$ cat src/rtl/display_scan_ctrl.sv
// Four-digit multiplexed BCD display scanner with frame-aligned value updates.
// Define DISPLAY_SCAN_LZB_EN to enable leading-zero blanking.
module display_scan_ctrl #(
   parameter int unsigned PRESCALE  = 48,
   parameter int unsigned BLANK_CYC = 4
) (
   input  logic        clk,
   input  logic        resetn,
   input  logic        en,
   input  logic [15:0] in_bcd,
   input  logic        load,
   output logic        busy,
   output logic [3:0]  out_bcd,
   output logic [3:0]  digit_sel,
   output logic        blank,
   output logic        frame_start
);

   localparam logic [1:0] S_IDLE  = 2'd0;
   localparam logic [1:0] S_SHOW  = 2'd1;
   localparam logic [1:0] S_BLANK = 2'd2;

   localparam logic [7:0] SHOW_LAST  = 8'(PRESCALE - 1);
   localparam logic [7:0] BLANK_LAST = 8'(BLANK_CYC - 1);

   logic [1:0]       state_q, state_d;
   logic [1:0]       idx_q, idx_d;
   logic [7:0]       cnt_q, cnt_d;
   logic [15:0]      active_q, active_d;
   logic [15:0]      pending_q, pending_d;
   logic             busy_q, busy_d;
   logic             boundary;
   logic             suppress;
   logic             show_on;
   logic [3:0][3:0]  digits;

   always_comb begin
      state_d  = state_q;
      idx_d    = idx_q;
      cnt_d    = cnt_q;
      boundary = 1'b0;
      if (!en) begin
         state_d = S_IDLE;
         idx_d   = 2'd0;
         cnt_d   = 8'd0;
      end else begin
         case (state_q)
            S_IDLE: begin
               state_d  = S_SHOW;
               idx_d    = 2'd0;
               cnt_d    = 8'd0;
               boundary = 1'b1;
            end
            S_SHOW: begin
               if (cnt_q == SHOW_LAST) begin
                  state_d = S_BLANK;
                  cnt_d   = 8'd0;
               end else begin
                  cnt_d = cnt_q + 8'd1;
               end
            end
            S_BLANK: begin
               if (cnt_q == BLANK_LAST) begin
                  state_d  = S_SHOW;
                  cnt_d    = 8'd0;
                  idx_d    = idx_q + 2'd1;
                  boundary = (idx_q == 2'd3);
               end else begin
                  cnt_d = cnt_q + 8'd1;
               end
            end
            default: begin
               state_d = S_IDLE;
               idx_d   = 2'd0;
               cnt_d   = 8'd0;
            end
         endcase
      end
   end

   // Active only changes at a frame boundary so a frame never mixes two values;
   // a load coinciding with the boundary bypasses pending.
   always_comb begin
      active_d  = active_q;
      pending_d = pending_q;
      busy_d    = busy_q;
      if (boundary) begin
         if (load) begin
            active_d  = in_bcd;
            pending_d = in_bcd;
         end else if (busy_q) begin
            active_d = pending_q;
         end
         busy_d = 1'b0;
      end else if (load) begin
         pending_d = in_bcd;
         busy_d    = 1'b1;
      end
   end

   always_ff @(posedge clk) begin
      if (!resetn) begin
         state_q   <= S_IDLE;
         idx_q     <= 2'd0;
         cnt_q     <= 8'd0;
         active_q  <= 16'd0;
         pending_q <= 16'd0;
         busy_q    <= 1'b0;
      end else begin
         state_q   <= state_d;
         idx_q     <= idx_d;
         cnt_q     <= cnt_d;
         active_q  <= active_d;
         pending_q <= pending_d;
         busy_q    <= busy_d;
      end
   end

   assign digits = active_q;

`ifdef DISPLAY_SCAN_LZB_EN
   always_comb begin
      suppress = 1'b0;
      case (idx_q)
         2'd3: suppress = (digits[3] == 4'd0);
         2'd2: suppress = (digits[3] == 4'd0) && (digits[2] == 4'd0);
         2'd1: suppress = (active_q[15:4] == 12'd0);
         default: suppress = 1'b0;
      endcase
   end
`else
   always_comb begin
      suppress = 1'b0;
   end
`endif

   // out_bcd follows idx, which is frozen through BLANK, so it holds there.
   assign show_on     = (state_q == S_SHOW) && !suppress;
   assign digit_sel   = show_on ? ~(4'b0001 << idx_q) : 4'b1111;
   assign blank       = !show_on;
   assign out_bcd     = digits[idx_q];
   assign frame_start = (state_q == S_SHOW) && (idx_q == 2'd0) && (cnt_q == 8'd0);
   assign busy        = busy_q;

endmodule

$ cat config.mk
export PLATFORM = asap7
export DESIGN_NAME = display_scan_ctrl
export DESIGN_NICKNAME = d
export VERILOG_FILES = /design/src/rtl/display_scan_ctrl.sv
export SDC_FILE = /design/constraint.sdc
export NUM_CORES = 1
export LEC_CHECK = 0
export ABC_AREA = 0
export BUFFER_PORTS_ARGS = -buffer_cell BUFx2_ASAP7_75t_R
export CORE_AREA = 1 1 14.8 8.2
export CORNER = TC
export DETAILED_ROUTE_END_ITERATION = 8
export DIE_AREA = 0 0 15.8 9.2
export GPL_TIMING_DRIVEN = 0
export SLEW_MARGIN = 20
export SYNTH_ARGS = -nofsm -noshare
export SYNTH_HDL_FRONTEND = slang
export SYNTH_SLANG_ARGS = --single-unit
$ cat constraint.sdc
# times in ps, capacitances in fF
create_clock -name clk -period 400 [get_ports clk]
set_input_delay 20 -clock clk [delete_from_list [all_inputs] [get_ports clk]]
set_output_delay 20 -clock clk [all_outputs]
set_load 1 [all_outputs]
# ---- Word-level counts from Yosys, hierarchy flattened
# Index checks and enable logic that the tools add are counted.
dict set report word_totals {
  in_bits 20
  out_inout_bits 11
  regBits 45
}
dict set report op_classes {
  n_reduce_logical 12
  n_addsub 2
  magnitude_cmp 1
  eq_ne 7
  shift 1
  bitwise 3
  mux 16
}
# cell count
set ops {}
lappend ops {{$mux 16} 2}
lappend ops {{$mux 8} 2}
lappend ops {{$pmux 8 s2} 1}
lappend ops {{$add 8x1->8 const B} 1}
lappend ops {{$bmux 4 s2} 1}
lappend ops {{$eq 8x2->1 const B} 1}
lappend ops {{$eq 8x6->1 const B} 1}
lappend ops {{$logic_not 8->1} 1}
lappend ops {{$mux 4} 2}
lappend ops {{$reduce_and 2->1} 4}
lappend ops {{$mux 2} 3}
lappend ops {{$pmux 2 s3} 1}
lappend ops {{$eq 2x2->1 const B} 2}
lappend ops {{$logic_not 2->1} 2}
lappend ops {{$ne 2x2->1 const B} 2}
lappend ops {{$not 4->4} 1}
lappend ops {{$pmux 2 s2} 1}
lappend ops {{$shl 1x2->4 const A} 1}
lappend ops {{$lt 2x3->1 const B} 1}
lappend ops {{$add 2x1->2 const B} 1}
lappend ops {{$eq 2x1->1 const B} 1}
lappend ops {{$logic_and 1x1->1} 2}
lappend ops {{$mux 1} 2}
lappend ops {{$not 1->1} 2}
lappend ops {{other kinds (4)} 4}

# ---- Depth between registers and ports, before layout
# Gate-level depths: netlist (run 1).
dict set report depth {
  depth_word 5
  mapped_depth 6
  depth_no_buf 5
}

# ---- Worst setup path before layout (run 1)
# Ideal clock, no wire load.
dict set report synth_timing {
  kind {reg-to-reg}
  start {register cnt_q[4]}
  end {register active_q[5]}
  path_buffers 1
  period_less_slack_ps 256.3
  t_required_ps 380.2
  setup_ps 19.8
  slack_ps 143.7
  path_stages_with_launch 6
  t_arrival_ps 236.5
  cell_sequence {DFFHQNx1 AND4x1 AND5x2 BUFx3 OA211x2 AO21x1}
}
dict set report synth_via {
  elab_chain_cells 5
}
# element line
set synth_lines {}
lappend synth_lines {{start, declared} 28} ;# logic [7:0] cnt_q, cnt_d;
lappend synth_lines {{start signal, assigned} 112} ;# cnt_q <= cnt_d;
lappend synth_lines {{$eq 8x2->1} 63} ;# if (cnt_q == BLANK_LAST) begin
lappend synth_lines {{$mux 1} 63}
lappend synth_lines {{$pmux 1 s2} 47} ;# case (state_q)
lappend synth_lines {{$mux 1} 42} ;# if (!en) begin
lappend synth_lines {{$reduce_and 2->1 (no source line)} -}
lappend synth_lines {{end signal, assigned} 113} ;# active_q <= active_d;
lappend synth_lines {{end, declared} 29} ;# logic [15:0] active_q, active_d;
# Every way passes these cells.
# A chain may end at the register's enable or synchronous reset.

# ---- Final worst setup path (run 1)
dict set report layout_timing {
  start {register idx_q[0]}
  end {output port out_bcd[1]}
}
dict set report layout_via {
  elab_chain_cells 2
}
# element line
set layout_lines {}
lappend layout_lines {{start, declared} 27} ;# logic [1:0] idx_q, idx_d;
lappend layout_lines {{start signal, assigned} 111} ;# idx_q <= idx_d;
lappend layout_lines {{$bmux 4 s2} 141} ;# assign out_bcd = digits[idx_q];
lappend layout_lines {{$mux 4 (implied by the code)} 141}
lappend layout_lines {{end, declared} 13} ;# output logic [3:0] out_bcd,
# Every way passes these cells. The select of a mux whose other input is x is not followed.

==> flow_summary.json, run 1 <==
{
  "synth_seq_cells": 45,
  "rsz0062_at_grt": "no",
  "synth_compound_area_share_pct": 23.3,
  "fin_worst_skew_ps": 4.10,
  "status": "completed",
  "critPathCaptureType": "output pin",
  "drt_iter0_markers": 101,
  "wire_per_inst_um": 1.75,
  "synth_cell_type_count": 25,
  "rows": 26,
  "cts.htree.levels": 2,
  "crit_path_start_kind": "flop",
  "clock.fmax_ghz": 3.52,
  "clkSinkCount": 45,
  "synth_top_area_share_pct": 40.2,
  "gr-total-overflow": 0,
  "synth-async-reset-ratio_pct": 0,
  "clock_latency_ps": 58,
  "worstPathArrival_ps": 264,
  "synth_ff_type": "DFFHQNx1",
  "routed_wl_um": 638,
  "synth_xor_xnor_area_share_pct": 1.47,
  "clockRootBuffer": "BUFx4",
  "dr_total_vias": 2409,
  "clk_pin_slew_ps": 26,
  "maxCapViolations": 0,
  "m3WireLength_um": 223,
  "antenna_cells": 0,
  "total_power_uw": 252,
  "grt_pass1_wl_um": 995,
  "cts_buffers": 5,
  "power_leakage_nw": 37.9,
  "synth_area_leader_cell": "DFFHQNx1",
  "synth_seq_area_share_pct": 40.2,
  "grt_max_degree": 14,
  "post-route-drc-count": 0,
  "syn_nets": 280,
  "grt_usage_pct": 5.42,
  "wl_m4_um": 54,
  "dp_hpwl_um": 495,
  "drive_gt1_share_pct": 52.1,
  "multi_input_comb_area_um2": 17.2,
  "grt_pass1_vias": 2077,
  "ys_top_cells_by_count": "DFFHQNx1 (45), AND2x2 (41), AO21x1 (26), INVx1 (23), NOR2x1 (23)",
  "die_y_um": 9.20,
  "wl_m2_um": 341,
  "pin_count": 31,
  "post-route-util_pct": 39.6,
  "setup_viol": 0,
  "syn-cell-area_um2": 32.6,
  "cts_setup_buffers": 0,
  "tns_ps": 0,
  "synthTopCellsByArea": "DFFHQNx1 (40%), AND2x2 (11%), OA211x2 (7.9%)",
  "placed_area_um2": 36.3,
  "yosysWarnings": 1,
  "vias_per_cell": 6.60,
  "worstPathMaxFanout": 10,
  "syn_avg_cell_area_um2": 0.126,
  "cts_tree": "done",
  "postSynthCellCount": 260,
  "syn2layout_area_growth_pct": 17.3,
  "port_buffers": 29,
  "ant_nets": 0,
  "final_cells": 365,
  "post-place-cells": 341,
  "hold_viol": 0,
  "hp-class": "in2reg",
  "crit_type": "reg2out",
  "die_area_um2": 145,
  "slew_viol_final": 0,
  "fillers": 467,
  "drt_pass1_iterations": 4,
  "final_area_um2": 38.3,
  "synth_comb_area_leader": "simple AND/OR/NAND/NOR gates",
  "cp.required_ps": 380,
  "start_util_pct": 33.8,
  "ir_worst_vdd_mv": 1.51,
  "synth_fa_ha_area_share_pct": 0,
  "synthSimpleGateAreaFrac_pct": 27.8,
  "gp_congestion": 0.524,
  "fin_crit_sh_pct": 71.0,
  "seq_area_um2": 13.1,
  "final_nets": 333,
  "slew_headroom_pct": 81.3,
  "clockBufferDepth": 2,
  "tightest_slew_ps": 59.8,
  "period_minus_slack_ps": 284,
  "core-area_um2": 96.7,
  "synth.most_common_cell": "DFFHQNx1",
  "powerDensity_nw_per_um2": 6570,
  "die_x_um": 15.8
}
where the power goes:
group          internal, mW  switching (mW)
clock                0.0343          0.0434
combinational        0.0183          0.0145
sequential            0.139         0.00285
critical path: stages, from the launching register on:
cell	delay [ps]
DFFHQNx1	53
BUFx3	27
INVx1	31
OA211x2	50
AO21x1	24
BUFx2	20
cells in the final DEF (no fill, tap or decap), types with 2 or more instances in the layout:
master | netlist | routed
BUFx2 | 13 | 59
DFFHQNx1 | 45 | 45
AND2x2 | 41 | 41
AO21x1 | 26 | 26
INVx1 | 23 | 23
NOR2x1 | 23 | 23
OA211x2 | 22 | 22
OA21x2 | 19 | 19
NAND2x1 | 7 | 7
OR3x1 | 7 | 7
AND3x1 | 7 | 7
BUFx4 | 0 | 5
OAI21x1 | 4 | 4
AND3x2 | 4 | 4
BUFx3 | 3 | 3
AND4x1 | 2 | 2
AND5x1 | 2 | 2
OR4x2 | 2 | 2
AO32x1 | 2 | 2
XOR2x2 | 2 | 2
cells by family after synthesis:
| group | after synthesis |
|---|---|
| XOR/XNOR | 3 |
| AO/OA/AOI/OAI | 74 |
| buffers and inverters | 40 |
| AND/OR/NAND/NOR | 98 |
| flip-flops | 45 |
path summary, 6_finish.rpt:
path / from / endpoint / slack [ps] / depth (start not counted)
worst max-delay path: idx_q[0] / out_bcd[1] / 116 / 5
worst min-delay path: in_bcd[0] / pending_q[0] / 5 / 3
worst max register to register: cnt_q[4] / active_q[7] / 122 / 5
worst min register to register: pending_q[12] / pending_q[12] / 68 / 2
layer usage:
metal	GRT usage, %	up-vias	share of wire (%)
M4	2.30	23	8.5
M7	0	-	0
M1	-	984	-
M5	1.40	0	3.0
M6	0	0	0
M2	16.1	1276	53
M3	7.10	126	35
stage by stage:
stage / hold slack [ps] / setup WS [ps]
floorplan: 40.7 / 144
global placement: 54.2 / 128
detailed placement: 54.2 / 127
CTS: 0.0102 / 116
global route: 1.25 / 106
finish: 4.52 / 116
registers in the layout, summed over array words and instances (netlist names):
name and count:
pending_q 16, busy 1, active_q 16, state_q 2, idx_q 2, cnt_q 8
final cells by class:
class,instances,area share (%)
timing repair buffer,46,8.76
clock buffer,6,1.87
inverter,23,2.63
multi-input combinational,175,44.8
tap,52,3.96
sequential,45,34.3
clock inverter,1,0.190
buffer,17,3.54
repair_timing:
action / in CTS / in global routing
endpoints found under the setup margin: 0 / 0
gates resized for setup: 0 / 0
endpoints found under the hold margin: 10 / 10
hold buffers: 7 / 10
No activity file was read; power rests on OpenSTA's default activity.
==> inputs of run 2 (changes only) <==
==> constraint.sdc (replaced) <==
# times in ps, capacitances in fF
create_clock -name clk -period 235 [get_ports clk]
set_input_delay 11.75 -clock clk [delete_from_list [all_inputs] [get_ports clk]]
set_output_delay 11.75 -clock clk [all_outputs]
set_load 1 [all_outputs]
==> flow_summary.json, run 2 (synthesis gave the netlist of run 1 again) <==
{
  "wire_per_inst_um": 1.78,
  "cts_buffers": 5,
  "clkSinkCount": 45,
  "crit_family": "simple AND/OR/NAND/NOR gates",
  "top_regs": "active_q: 16 flops, pending_q: 16 flops, cnt_q: 8 flops",
  "path_buf_inv": 1,
  "die_y_um": 9.20,
  "hold_viol": 0,
  "status": "complete, but fails checks",
  "mostFrequentLayoutCell": "BUFx2",
  "crit_chain": "AND3x1 -> AND4x1 -> AND5x1 -> BUFx3",
  "crit_type": "reg2out",
  "period_minus_slack_ps": 256,
  "pin_count": 31,
  "layout_common_cells": "BUFx2 (49), DFFHQNx1 (45), AND2x2 (39)",
  "die_x_um": 15.8,
  "port_buffers": 29,
  "grt_pass1_wl_um": 1070,
  "antenna_cells": 0,
  "routed_wl_um": 690,
  "final_nets": 355,
  "critPathLaunch": "cnt_q[6]",
  "worstPathMaxFanout": 4,
  "violations": "negative setup slack",
  "maxCapViolations": 0,
  "grt_pass1_vias": 2175,
  "clockRootBuffer": "BUFx4",
  "vias_per_cell": 6.54,
  "crit_path_start_kind": "flop",
  "placed_area_um2": 36.3,
  "rows": 26,
  "start_util_pct": 33.8,
  "cp.required_ps": 223,
  "drt_iter0_markers": 67,
  "syn2layout_area_growth_pct": 25.5,
  "crit_path_top_delay_cell": "DFFHQNx1",
  "total_power_uw": 434,
  "critPathCaptureType": "output pin",
  "hp-class": "in2reg",
  "dr_total_vias": 2530,
  "worst_slack_ps": -20.8,
  "seq_area_um2": 13.1,
  "gp_congestion": 0.533,
  "rr_startpoint": "idx_q[1]",
  "ir_worst_vdd_mv": 2.93,
  "fin_crit_sh_pct": 109,
  "grt_max_degree": 14,
  "fillers": 490,
  "die_area_um2": 145,
  "cts.htree.levels": 2,
  "clock_latency_ps": 58,
  "worstPathArrival_ps": 244,
  "final_area_um2": 41.0,
  "cts_tree": "done",
  "setup_viol": 19,
  "gr-total-overflow": 0,
  "clock.fmax_ghz": 3.91,
  "powerDensity_nw_per_um2": 10600,
  "clk_pin_slew_ps": 26,
  "slew_viol_final": 0,
  "core-area_um2": 96.7,
  "slew_headroom_pct": 81.6,
  "power_leakage_nw": 44.1,
  "tightest_slew_ps": 58.8,
  "post-route-drc-count": 0,
  "slowest_delay_ps": 67,
  "clockBufferDepth": 2,
  "ant_nets": 0,
  "rsz0062_at_grt": "yes",
  "dp_hpwl_um": 498,
  "grt_usage_pct": 5.95,
  "drive_gt1_share_pct": 56.7,
  "fin_worst_skew_ps": 4.09,
  "drt_pass1_iterations": 4,
  "multi_input_comb_area_um2": 17.5,
  "hp-start": "en"
}
==> run 2: cell types whose count changed in the layout (fill, tap and decap cells not counted), moves of 2 or more <==
cell | previous run | this run
AND2x2 | 41 | 39
AND2x4 | 0 | 2
BUFx2 | 59 | 49
BUFx3 | 3 | 31
BUFx6f | 1 | 4
INVx1 | 23 | 21
==> run 2: final timing paths <==
kind	slack, ps	end	cells past startpoint
max	-21	frame_start	4
min	3	busy	4
max reg2reg	-9	active_q[8]	5
min reg2reg	68	pending_q[12]	2
==> run 2: per-stage QoR <==
stage          setup slack [ps]  hold slack [ps]  TNS, ps  utilization [%]  std cells
3_5_place_dp              -34.9             46.0     -527             37.6        341
5_1_grt                   -26.3            0.459     -336             42.4        387
6_report                  -20.8             2.78     -187             42.4        387
4_1_cts                   -18.9            0.333     -183             42.0        385
2_1_floorplan             -9.24             32.5     -128                -        260
3_3_place_gp              -34.4             45.8     -515             37.6        341
==> run 2: power by group <==
part / switching (mW) / leakage, nW / internal [mW]
clock network: 0.0744 / 0.981 / 0.0583
registers: 0.00471 / 10.0 / 0.236
logic: 0.0261 / 33.1 / 0.0344
==> run 2: final cells by class <==
type	count	share of cell area, %
multi-input cells	175	42.6
flip-flops and latches	45	32.0
repair buffers	69	13.5
well taps	52	3.70
plain buffers	16	3.56
inverters	23	2.67
clock buffers	6	1.74
clock inverters	1	0.178
==> run 2: per-layer routing <==
layer  wire, um  GRT usage (%)  vias to the layer above
M7            0              0                        -
M6            1              0                        0
M5           24           2.14                        2
M4           47           2.13                       24
M3          242           8.09                      128
M2          375           17.2                     1348
M1            -              -                     1028
==> run 2: worst register-to-register path, stage delays in order (launching register included) <==
cell      delay [ps]
DFFHQNx1          68
INVx1             36
AND5x2            59
BUFx6f            28
OA211x2           27
AO21x1            16
==> run 2: what timing repair did <==
action,4_1_cts,5_1_grt
hold buffers,19,0
pin swaps,11,12
setup buffers,17,2
gates cloned,1,1
gates resized for setup,19,11
endpoints found under the hold margin,17,0
setup endpoints to repair,35,33
